## config.mk

```make
export PLATFORM = ihp-sg13g2
export DESIGN_NAME = popcount_pipe
export DESIGN_NICKNAME = d
export VERILOG_FILES = /design/src/rtl/popcount_pipe.sv
export SDC_FILE = /design/constraint.sdc
export NUM_CORES = 1
export LEC_CHECK = 0
export BUFFER_PORTS_ARGS = -buffer_cell sg13g2_buf_4
export CAP_MARGIN = 0
export CORE_AREA = 18 18 84 87
export DETAILED_ROUTE_END_ITERATION = 8
export DIE_AREA = 0 0 102 105
export GPL_TIMING_DRIVEN = 0
export PLACE_DENSITY = 0.75
export SETUP_SLACK_MARGIN = 0.1
export SLEW_MARGIN = 20
export SYNTH_ARGS = -nofsm -noshare
export SYNTH_HDL_FRONTEND = slang
export SYNTH_SLANG_ARGS = --single-unit
export TNS_END_PERCENT = 20
```

## constraint.sdc

```tcl
create_clock -name clk -period 0.8 [get_ports clk]
set_input_delay 0.08 -clock clk [delete_from_list [all_inputs] [get_ports clk]]
set_output_delay 0.08 -clock clk [all_outputs]
set_load 0.005 [all_outputs]
```

## src/rtl/popcount_pipe.sv

```systemverilog
// popcount_pipe: pipelined adder-tree bit counter (N-bit i -> OW-bit o, valid/ready in and out, sync rst); POPCOUNT_ACC_EN adds acc_clr and a saturating AW-bit acc_sum
module popcount_pipe #(
  parameter int N = 7,
  parameter int OW = $clog2(N + 1),
  parameter int AW = 16
) (
  input  logic          clk,
  input  logic          rst,
  input  logic [N-1:0]  i,
  input  logic          in_valid,
  output logic          in_ready,
  output logic [OW-1:0] o,
  output logic          out_valid,
  input  logic          out_ready
`ifdef POPCOUNT_ACC_EN
  ,
  input  logic          acc_clr,
  output logic [AW-1:0] acc_sum
`endif
);
  localparam int L = (N > 1) ? $clog2(N) : 1;
  function automatic int cnt(input int k);
    return (N + (1 << (k + 1)) - 1) >> (k + 1);
  endfunction
  function automatic int lw(input int k);
    int m;
    m = ((1 << (k + 1)) < N) ? (1 << (k + 1)) : N;
    return $clog2(m + 1);
  endfunction
  logic stall;
  assign stall = out_valid & ~out_ready;
  assign in_ready = rst | ~stall;
  for (genvar l = 0; l < L; l++) begin : lvl
    localparam int C = cnt(l);
    localparam int W = lw(l);
    localparam int PC = cnt(l - 1);
    localparam int PW = lw(l - 1);
    logic [PW-1:0] src [PC];
    logic [W-1:0] sum [C];
    logic [W-1:0] s [C];
    logic pv;
    logic v;
    if (l == 0) begin : g_in
      for (genvar b = 0; b < N; b++) begin : g_b
        assign src[b] = i[b];
      end
      assign pv = in_valid;
    end else begin : g_up
      assign src = lvl[l-1].s;
      assign pv = lvl[l-1].v;
    end
    for (genvar j = 0; j < C; j++) begin : g_node
      if (2 * j + 1 < PC) begin : g_add
        assign sum[j] = W'(src[2*j]) + W'(src[2*j+1]);
      end else begin : g_pass
        assign sum[j] = W'(src[2*j]);
      end
    end
    always_ff @(posedge clk)
      if (rst) begin
        v <= 1'b0;
        s <= '{default: '0};
      end else if (!stall) begin
        v <= pv;
        s <= sum;
      end
  end
  assign o = OW'(lvl[L-1].s[0]);
  assign out_valid = lvl[L-1].v;
`ifdef POPCOUNT_ACC_EN
  logic out_hs;
  logic [AW:0] acc_add;
  assign out_hs = out_valid & out_ready;
  assign acc_add = {1'b0, acc_sum} + (AW + 1)'(o);
  always_ff @(posedge clk)
    if (rst) acc_sum <= '0;
    else if (acc_clr) acc_sum <= out_hs ? AW'(o) : '0;
    else if (out_hs) acc_sum <= acc_add[AW] ? '1 : acc_add[AW-1:0];
`endif
endmodule
```

==> key figures, run 1 <==
Status
  – Status: finished, violations left
  – Failing checks: setup timing

Clocking
  – Clock Tree Buf Depth: 2
  – CTS tree: built
  – Clock sinks: 19
  – Hold buffers post-CTS: 0
  – Number of buffers created by CTS: 5
  – H-tree Lvls: 2
  – CTS Root Cell: buf_2
  – Clk slew on worst S/H paths: ~60 ps
  – Worst-skew pair later-pin latency: around 200 ps

Pwr
  – PD cells: around 760 nW/um^2
  – Leakage: approximately 140 nW
  – Worst VDD drop: between 9 and 10 mV

Global routing
  – Initial antenna violation count: 0
  – GR Overflow Total: 0
  – Largest net degree at the start of global routing: 9
  – GRT Total Usage: under 10%
  – First-pass GRT wire length: roughly 5500 um
  – Vias in the first global route: 870

Synth
  – Synth Warn #: 1
  – Avg Cell Area, Syn: about 17 sq um
  – Most common cell in the netlist: dfrbpq_1
  – Synth Instances: 107
  – FF+latch count, synth: 19
  – Yosys top cell area share: approximately half
  – Top cells by count, synth: dfrbpq_1 (19), nand2_1 (17), nor2_1 (16)
  – Netlist cell types: 21
  – Netlist Area Pre-Place: ~1800 sq um
  – Cell taking the most area after synthesis: dfrbpq_1
  – Post-synthesis sequential area ratio: ~50%
  – Synth area leaders: dfrbpq_1 (50%), nor3_2 (7.1%), nand2_1 (6.7%)
  – Prevailing post-synth register cell: dfrbpq_1

Timing
  – Clock Skew: about 8 ps
  – Setup repair after global routing missed its margin: yes
  – Worst-Margin Slew: between 200 and 250 ps
  – Max-Slew Margin vs Limit: between 90% and 100%
  – Final setup violation count: 19
  – Final worst slack: -186 ps
  – Max frequency: approximately 1000 MHz
  – Period minus WS final: a little under 1000 ps
  – Hold_ws: between 30 and 40 ps
  – Final hold violations: 0
  – Max Slew Vio Count: 0
  – Max-fanout violation count: 0
  – Fin crit share: 123%

Setup path
  – Worst Path Max Fanout: 2
  – CP arrival: a little over 900 ps
  – Critical setup path kind: register to primary output
  – CP startpoint kind: register
  – Worst Setup End Kind: primary output
  – Req. time, crit path: between 700 and 800 ps

Drt
  – Detail Route Antenna Nets: 0
  – Drt total wl: around 3300 um
  – WL/cell: roughly 21 um
  – Starting DRC count in detailed routing: 94
  – # DRC: 0
  – Initial DRT Pass Iterations: 3
  – Avg Vias per Cell: 5.01
  – Routed vias: around 790

Die
  – Core area: roughly 4500 sq um
  – Row count: 18
  – I/O Pins: 16
  – DIE HEIGHT: 105 um
  – Starting Density: roughly two fifths
  – Tap cells: 0
  – Die width: 102 um
  – Full die area: around 11000 sq um

Place
  – GPL Wtd Cong: roughly 0.47
  – Placed insts: 145
  – PortBufs: 14
  – HPWL after DPL: ~2400 um
  – Dpl cell area: between 2000 and 2500 sq um

Cells and area
  – Area grow syn2layout: 38.2%
  – # diodes: 0
  – Final nets: 170
  – Post-Layout Cell Count: approximately 160
  – Final instance area: ~2500 sq um
  – Final core area utilization: ~57%
  – Share of layout cells above drive strength 1: about a third

Min path
  – Worst Hold Class: input pin to register

Job
  – Max cap viols: 0
[metrics by stage]
step | total power [mW] | setup TNS [ps] | setup WS (ps)
floorplan | 1.51 | 0 | 108
global placement | 1.58 | 0 | 70.6
detailed placement | 1.59 | -3730 | -372
CTS | 1.94 | -2100 | -191
global route | 2.03 | -3170 | -258
finish | 1.95 | -2190 | -186
[kinds of logic (layout without fill, tap and decap cells)]
| kind of cell | after synthesis | count (layout) | synth area share [%] |
|---|---|---|---|
| compound gates | 15 | 15 | 7.48 |
| other cells | 1 | 19 | 0.394 |
| simple gates | 52 | 52 | 26.5 |
| buf+inv | 8 | 41 | 5.71 |
| xor+xnor | 12 | 12 | 9.45 |
| flops | 19 | 19 | 50.5 |
[power by group]
group          switching (mW)  internal [mW]
Sequential             0.0326           1.35
Combinational           0.101          0.125
Clock                   0.213          0.128
Total                   0.347           1.60
[repair_timing]
| action | CTS | global route |
|---|---|---|
| cloned | 0 | 0 |
| pin swaps | 2 | 2 |
| setup buffers | 6 | 1 |
| endpoints found under the setup margin | 19 | 21 |
| resized for setup | 23 | 5 |
[worst max-delay path: stages, from the launching register on]
cell	delay, ps
dfrbpq_2	200
nor2b_2	110
buf_8	80
buf_16	60
buf_16	60
buf_16	60
nand2b_1	50
buf_4	80
[flip-flops by register name, summed over array words and instances, names as in the netlist]
| signal | cells |
|---|---|
| lvl.s | 13 |
| o | 3 |
| lvl.v | 2 |
| out_valid | 1 |
[cell usage in the layout (no fill, tap or decap), drive strengths merged]
cell    count
a21oi      12
a22oi       1
buf        38
dfrbpq     19
inv         3
nand2      19
nand2b      2
nand3       4
nand4       1
nor2       16
nor2b       1
nor3        8
o21ai       2
or3         1
tiehi      19
xnor2       4
xor2        8
[per-layer routing]
layer   vias to the layer above  wire length, um  global-route usage [%]
Metal5                        -                0                       0
Metal2                      340             1970                    14.0
Metal1                      447                -                       -
Metal4                        0               18                       0
Metal3                        4             1350                    6.95
[layout make-up]
type                            count  area [sq um]
Tie cell                           19           138
Sequential cell                    19           933
Multi-Input combinational cell     79           838
Fill cell                         256          1930
Clock inverter                      1          5.44
Clock buffer                        5          45.4
Inverter                            2          10.9
Buffer                              6           116
Timing Repair Buffer               27           461
[final timing paths]
| check | startpoint | end | slack (ps) | cells past startpoint |
|---|---|---|---|---|
| setup / recovery | out_valid | in_ready | -190 | 7 |
| hold reg to reg | o[1] | o[1] | 310 | 2 |
| setup reg to reg | out_valid | lvl[1].s[4] | -180 | 9 |
| hold / removal | rst | o[1] | 40 | 2 |
(Power assumes the default switching activity.)
==> run 2, diff against run 1 <==
Settings changed: ABC_AREA set to 1, CORE_AREA 18 18 84 87 to 18 18 81 84, DIE_AREA 0 0 102 105 to 0 0 99 102, PLACE_DENSITY 0.75 to 0.76.
==> run 2 against run 1 <==
Effect of this change:
- the flow still finishes with violations (setup timing)
- via count down 7.0%
- die area down 5.7%
- register-to-register slack better by 130 ps
- final cell count down 0.63%
- sequential power about the same
- largest cell class unchanged
- critical path depth down 3
- synthesized area down 8.0%
- critical endpoint unchanged
- combinational power down 22%
- sequential share of layout area up 5.2 points
- worst hold slack about the same
- clock skew down 5.0 ps
- critical path type unchanged
==> key figures, run 2 <==
Status
  – Status: finished, violations left (unchanged)
  – Failing checks: setup timing (unchanged)

Clocking
  – Clk slew on worst S/H paths: 50 ps (was 60 ps)
  – Worst-skew pair later-pin latency: 180 ps (was 200 ps)
  – Clock sinks: 19 (unchanged)
  – Hold buffers post-CTS: 0 (unchanged)
  – H-tree Lvls: 2 (unchanged)
  – CTS Root Cell: buf_2 (unchanged)
  – Clock Tree Buf Depth: 2 (unchanged)
  – Number of buffers created by CTS: 5 (unchanged)
  – CTS tree: built (unchanged)

Synth
  – Most common cell in the netlist: inv_1 (was dfrbpq_1)
  – Mux cell area share after synthesis: 0% (unchanged)
  – Yosys top cell area share: 54.9% (was 50.5%)
  – Synth Instances: 109 (was 107)
  – Synth area leaders: dfrbpq_1 (55%), o21ai_1 (10%), nand2_1 (8.6%) (was dfrbpq_1 (50%), nor3_2 (7.1%), nand2_1 (6.7%))
  – Simple-gate share of the synthesized area: 17.5% (was 26.5%)
  – FF+latch count, synth: 19 (unchanged)
  – XOR/XNOR Fraction of Synth Area: 4.28% (was 9.45%)
  – Prevailing post-synth register cell: dfrbpq_1 (unchanged)
  – Netlist cell types: 16 (was 21)
  – Compound-Gate Fraction of Synth Area: 13.4% (was 7.48%)
  – Top cells by count, synth: inv_1 (21), nand2_1 (20), dfrbpq_1 (19), o21ai_1 (19), nand3_1 (9) (was dfrbpq_1 (19), nand2_1 (17), nor2_1 (16))
  – Post-synthesis sequential area ratio: 54.9% (was 50.5%)
  – Cell taking the most area after synthesis: dfrbpq_1 (unchanged)
  – Synth Warn #: 1 (unchanged)
  – Largest family of logic cells by synthesized area: simple AND/OR/NAND/NOR gates (unchanged)
  – Netlist Area Pre-Place: 1700 sq um (was 1840 sq um)
  – Avg Cell Area, Syn: 15.6 sq um (was 17.2 sq um)

Die
  – I/O Pins: 16 (unchanged)
  – Row count: 17 (was 18)
  – Die width: 99 um (was 102 um)
  – Core area: 4010 sq um (was 4470 sq um)
  – Full die area: 10100 sq um (was 10700 sq um)
  – DIE HEIGHT: 102 um (was 105 um)
  – Starting Density: 42.3% (was 41.2%)
  – Tap cells: 0 (unchanged)

Setup path
  – CP arrival: 790 ps (was 910 ps)
  – Worst Setup EP: in_ready (unchanged)
  – Setup slack, reg-to-reg: -50 ps (was -180 ps)
  – Worst Setup End Kind: primary output (unchanged)
  – Worst r2r path cells: 5 (was 9)
  – Slowest-stage cell, CP: dfrbpq_1 (was dfrbpq_2)
  – Worst Path Max Fanout: 4 (was 2)
  – Crit path from: out_valid (unchanged)
  – Req. time, crit path: 720 ps (about the same)
  – Most used cell along the critical path: buf_8 (was buf_16)
  – Critical setup path kind: register to primary output (unchanged)
  – Capturing point of the worst reg2reg path: lvl[0].s[3] (was lvl[1].s[4])
  – Crit-path cells: nor2b_2 -> nand2_2 -> buf_8 -> buf_8 (was nor2b_2 -> buf_8 -> buf_16 -> buf_16 -> buf_16 -> nand2b_1 -> buf_4)
  – CP startpoint kind: register (unchanged)
  – Largest stage delay on the critical path: 190 ps (was 200 ps)
  – Reg2reg start: out_valid (unchanged)

Timing
  – Max frequency: 1150 MHz (was 1010 MHz)
  – Worst-Margin Slew: 116 ps (was 236 ps)
  – Final worst slack: -67.4 ps (was -186 ps)
  – Period minus WS final: 867 ps (was 986 ps)
  – Max Slew Vio Count: 0 (unchanged)
  – Fin crit share: 108% (was 123%)
  – Max-fanout violation count: 0 (unchanged)
  – Final hold violations: 0 (unchanged)
  – Clock Skew: 2.79 ps (was 7.80 ps)
  – Fin Setup TNS: -512 ps (was -2190 ps)
  – Max-Slew Margin vs Limit: 95.4% (was 90.6%)
  – Final setup violation count: 16 (was 19)
  – Setup repair after global routing missed its margin: yes (unchanged)

Drt
  – Routed vias: 736 (was 791)
  – # DRC: 0 (unchanged)
  – WL/cell: 16.6 um (was 21.1 um)
  – Drt total wl: 2600 um (was 3340 um)
  – Initial DRT Pass Iterations: 4 (was 3)
  – Starting DRC count in detailed routing: 47 (was 94)
  – Avg Vias per Cell: 4.69 (was 5.01)
  – Detail Route Antenna Nets: 0 (unchanged)

Place
  – GPL Wtd Cong: 0.476 (was 0.465)
  – PortBufs: 15 (was 14)
  – HPWL after DPL: 1910 um (was 2360 um)
  – Setup WS pre-CTS: -237 ps (was -372 ps)

Job
  – Max cap viols: 0 (unchanged)

Pwr
  – Sw Share: 15.8% (was 17.8%)
  – Sequential share of power: 73.3% (was 70.9%)
  – Switch Pwr: 0.294 mW (was 0.347 mW)
  – Worst VDD drop: 6.97 mV (was 9.86 mV)
  – Internal power: 1.56 mW (was 1.60 mW)
  – Clock power frac: 17.1% (was 17.5%)
  – Logic pwr share: 9.6% (was 11.6%)
  – PD cells: 833 nW/um^2 (was 765 nW/um^2)
  – Leakage: 120 nW (was 136 nW)

Cells and area
  – Largest register FFs: 13 (unchanged)
  – Top reg by flops: lvl.s (unchanged)
  – Area grow syn2layout: 31.3% (was 38.2%)
  – Final nets: 169 (was 170)
  – Most frequent cells in the layout: inv_1 (22), nand2_1 (19), o21ai_1 (19), dfrbpq_1 (19), tiehi (19) (was tiehi (19), dfrbpq_1 (18), nand2_1 (17))
  – Share of layout cells above drive strength 1: 20.4% (was 32.9%)
  – Most common cell after layout, fill and taps aside: inv_1 (was tiehi)
  – # diodes: 0 (unchanged)
  – FILL cells: 239 (was 256)
  – Final core area utilization: 55.6% (was 56.9%)

Min path
  – Worst Hold Class: input pin to register (unchanged)
  – Hold path cells: 2 (unchanged)

Global routing
  – GRT Total Usage: 4.22% (was 4.96%)
  – First-pass GRT wire length: 4620 um (was 5480 um)
  – Initial antenna violation count: 0 (unchanged)
  – Largest net degree at the start of global routing: 9 (unchanged)
  – Vias in the first global route: 804 (was 870)
  – GR Overflow Total: 0 (unchanged)
[run 2: cell type report]
cell class / count / area, sq um / area share, %
inverters: 21 / 114 / 5.13
clock inverters: 1 / 5.44 / 0.244
tie cells: 19 / 138 / 6.19
flip-flops and latches: 19 / 931 / 41.8
plain buffers: 2 / 47.2 / 2.12
multi-input cells: 66 / 606 / 27.2
repair buffers: 24 / 341 / 15.3
clock buffers: 5 / 45.4 / 2.04
[run 2: timing repair]
| action | in CTS | in global routing |
|---|---|---|
| gates cloned | 0 | 0 |
| resized for setup | 8 | 6 |
| setup buffers | 4 | 3 |
| pin swaps | 2 | 3 |
| setup endpoints to repair | 18 | 19 |
[run 2: worst min path at each step]
stage | from | end | slack [ps]
floorplan | rst | out_valid | 130
global placement | rst | out_valid | 220
detailed placement | rst | out_valid | 220
CTS | rst | out_valid | 20
global route | rst | out_valid | 10
finish | rst | out_valid | 40
[run 2: routing by layer]
| layer | vias to the layer above | wire length, um | global-route usage, % |
|---|---|---|---|
| Metal4 | 0 | 36 | 0.0940 |
| Metal2 | 293 | 1450 | 10.1 |
| Metal1 | 437 | - | - |
| Metal3 | 6 | 1110 | 6.99 |
| Metal5 | - | 0 | 0 |
[run 2: critical path: cells and delay by family (launching register included)]
family	cells	cell delay, ps
buffers and inverters	2	170
AND/OR/NAND/NOR	2	260
flip-flops	1	190
[run 2: kinds of logic (layout without fill, tap and decap cells)]
group / after synthesis / count (layout)
AO/OA/AOI/OAI: 25 / 25
other: 1 / 19
flip-flops: 19 / 19
AND/OR/NAND/NOR: 36 / 36
XOR/XNOR: 5 / 5
buffers and inverters: 23 / 53
[run 2: power by group through the flow]
stage               Combinational, mW  Sequential, mW  Clock (mW)
floorplan                      0.0932            1.38           0
global placement                0.154            1.38           0
detailed placement              0.158            1.38           0
CTS                             0.173            1.36       0.329
global route                    0.202            1.36       0.370
finish                          0.177            1.36       0.318
[run 2: metrics by stage]
step           power, mW  hold slack, ps  area (sq um)  cells
6_report            1.86            39.9          2230    157
5_1_grt             1.93            14.5          2230    157
4_1_cts             1.86            20.1          2180    154
3_5_place_dp        1.54             219          2060    144
3_3_place_gp        1.53             215          2040    142
2_1_floorplan       1.47             133          1830    127
==> run 3, diff against run 2 <==
==> constraint.sdc (replaced) <==
create_clock -name clk -period 0.8 [get_ports clk]
set_input_delay 0 -clock clk [delete_from_list [all_inputs] [get_ports clk]]
set_output_delay 0 -clock clk [all_outputs]
set_load 0.005 [all_outputs]
==> run 3 against run 2 <==
Effect of this change:
- the flow still finishes with violations (setup timing)
- power rose by 2.0%
- worst hold slack improved by 19 ps
- sequential share of layout area fell by 2.9 points
- clock skew rose by 1.5 ps
- maximum frequency rose by 5.7%
- largest cell class unchanged
- setup slack improved by 46 ps
- flip-flop and latch count did not move
- clock-buffer cell count did not move
- critical path depth rose by 2
==> key figures, run 3 (synthesized netlist as in run 2, its figures left out) <==
Cells and area
  – # diodes: 0 (unchanged)
  – Post-Layout Cell Count: 166 (was 157)
  – Most common cell after layout, fill and taps aside: inv_1 (unchanged)
  – Final nets: 178 (was 169)
  – Most frequent cells in the layout: inv_1 (22), nand2_1 (19), o21ai_1 (19), dfrbpq_1 (19), tiehi (19) (unchanged)
  – Top reg by flops: lvl.s (unchanged)
  – Share of layout cells above drive strength 1: 19.9% (was 20.4%)
  – FILL cells: 223 (was 239)
  – Final core area utilization: 59.7% (was 55.6%)
  – Largest register FFs: 13 (unchanged)
  – Area grow syn2layout: 41.1% (was 31.3%)

Clocking
  – Number of buffers created by CTS: 5 (unchanged)
  – CTS tree: built (unchanged)
  – Clk slew on worst S/H paths: 60 ps (was 50 ps)
  – Clock Tree Buf Depth: 2 (unchanged)
  – Worst-skew pair later-pin latency: 180 ps (about the same)
  – Clock sinks: 19 (unchanged)
  – H-tree Lvls: 2 (unchanged)
  – CTS Root Cell: buf_2 (unchanged)

Timing
  – Period minus WS final: 821 ps (was 867 ps)
  – Max-Slew Margin vs Limit: 95.5% (was 95.4%)
  – Final worst slack: -20.9 ps (was -67.4 ps)
  – Max frequency: 1220 MHz (was 1150 MHz)
  – Max Slew Vio Count: 0 (unchanged)
  – Setup repair after global routing missed its margin: yes (unchanged)
  – Max-fanout violation count: 0 (unchanged)
  – Clock Skew: 4.26 ps (was 2.79 ps)
  – Final setup violation count: 9 (was 16)
  – Fin crit share: 103% (was 108%)
  – Worst-Margin Slew: 112 ps (was 116 ps)
  – Hold_ws: 59.3 ps (was 39.9 ps)
  – Final hold violations: 0 (unchanged)

Setup path
  – CP arrival: 880 ps (was 790 ps)
  – CP startpoint kind: register (unchanged)
  – Worst Setup End Kind: register (was primary output)
  – Critical setup path kind: register to register (was register to primary output)
  – Worst r2r path cells: 6 (was 5)
  – Crit path from: out_valid (unchanged)
  – Setup slack, reg-to-reg: -20 ps (was -50 ps)
  – Req. time, crit path: 860 ps (was 720 ps)
  – Reg2reg start: out_valid (unchanged)
  – Worst Path Max Fanout: 8 (was 4)
  – Capturing point of the worst reg2reg path: lvl[1].s[0] (was lvl[0].s[3])
  – Worst Setup EP: lvl[1].s[0] (was in_ready)

Die
  – Die width: 99 um (unchanged)
  – Full die area: 10100 sq um (unchanged)
  – Starting Density: 42.3% (unchanged)
  – Row count: 17 (unchanged)
  – I/O Pins: 16 (unchanged)
  – DIE HEIGHT: 102 um (unchanged)
  – Tap cells: 0 (unchanged)
  – Core area: 4010 sq um (unchanged)

Drt
  – Starting DRC count in detailed routing: 69 (was 47)
  – Highest Signal Layer: Metal4 (unchanged)
  – Drt total wl: 2780 um (was 2600 um)
  – Initial DRT Pass Iterations: 3 (was 4)
  – # DRC: 0 (unchanged)
  – Routed vias: 770 (was 736)
  – DR WL Metal3: 1100 um (was 1110 um)
  – WL/cell: 16.8 um (was 16.6 um)
  – Detail Route Antenna Nets: 0 (unchanged)
  – WL Metal2: 1640 um (was 1450 um)
  – Avg Vias per Cell: 4.64 (was 4.69)
  – Metal4 routed WL: 38 um (was 36 um)

Global routing
  – First-pass GRT wire length: 4820 um (was 4620 um)
  – Vias in the first global route: 826 (was 804)
  – Largest net degree at the start of global routing: 9 (unchanged)
  – GRT Total Usage: 4.43% (was 4.22%)
  – Initial antenna violation count: 0 (unchanged)
  – GR Overflow Total: 0 (unchanged)

Pwr
  – Leakage: 115 nW (was 120 nW)
  – PD cells: 791 nW/um^2 (was 833 nW/um^2)
  – Worst VDD drop: 7.05 mV (was 6.97 mV)

Place
  – Placed insts: 144 (unchanged)
  – GPL Wtd Cong: 0.476 (unchanged)
  – PortBufs: 15 (unchanged)
  – HPWL after DPL: 1910 um (unchanged)

Job
  – Max cap viols: 0 (unchanged)

Status
  – Status: finished, violations left (unchanged)
  – Failing checks: setup timing (unchanged)

Min path
  – Worst Hold Class: input pin to register (unchanged)
==> run 3: changes by cell type in the layout (fill, tap and decap cells not counted) <==
cell / previous run / this run
buf_16: 0 / 1
buf_2: 6 / 8
buf_1: 4 / 3
dlygate4sd3_1: 0 / 9
buf_4: 16 / 15
buf_8: 5 / 4
==> run 3: final cells by class <==
cell class | instances | area, sq um | area share [%]
Sequential cell | 19 | 931 | 38.9
Multi-Input combinational cell | 66 | 606 | 25.3
Timing Repair Buffer | 33 | 506 | 21.2
Tie cell | 19 | 138 | 5.76
Inverter | 21 | 114 | 4.78
Buffer | 2 | 47.2 | 1.97
Clock buffer | 5 | 45.4 | 1.90
Clock inverter | 1 | 5.44 | 0.227
==> run 3: through the flow <==
step / power (mW) / setup TNS [ps] / area, sq um / worst slack, ps
after floorplan: 1.47 / 0 / 1830 / 62.9
after global placement: 1.53 / -421 / 2040 / -63.1
after global routing: 1.97 / -1160 / 2390 / -84.2
after detailed placement: 1.54 / -2190 / 2060 / -237
after CTS: 1.88 / -197 / 2340 / -36.5
final: 1.89 / -84.9 / 2390 / -20.9
==> run 3: repair_timing <==
| item | 4_1_cts | 5_1_grt |
|---|---|---|
| hold buffers | 8 | 1 |
| setup buffers | 5 | 2 |
| gates resized for setup | 10 | 5 |
| hold endpoints to repair | 6 | 1 |
| pin swaps | 3 | 4 |
| setup endpoints to repair | 18 | 20 |
==> run 3: worst min path at each step <==
| stage | depth (start not counted) | slack, ps | startpoint | end |
|---|---|---|---|---|
| floorplan | 1 | 50 | rst | out_valid |
| global placement | 2 | 140 | rst | out_valid |
| detailed placement | 2 | 140 | rst | out_valid |
| CTS | 3 | 3 | i[5] | lvl[0].s[3] |
| global route | 4 | 50 | rst | lvl[1].s[5] |
| finish | 4 | 60 | rst | lvl[1].s[5] |
==> run 3: routing by layer <==
| layer | track usage [%] | up-vias |
|---|---|---|
| Metal1 | - | 457 |
| Metal2 | 11.2 | 303 |
| Metal3 | 6.87 | 10 |
| Metal4 | 0.0940 | 0 |
| Metal5 | 0 | - |
==> run 3: report_power, final <==
part / internal, mW / total, mW / switching (mW)
Combinational: 0.117 / 0.208 / 0.0913
Sequential: 1.34 / 1.36 / 0.0178
Clock: 0.128 / 0.324 / 0.196
==> run 3: critical path, cell delays in order (launching register included) <==
cell and delay [ps]:
dfrbpq_1 190, nor2b_2 100, nor2_2 120, buf_8 100, buf_8 70, nand3_1 70
o21ai_1 40
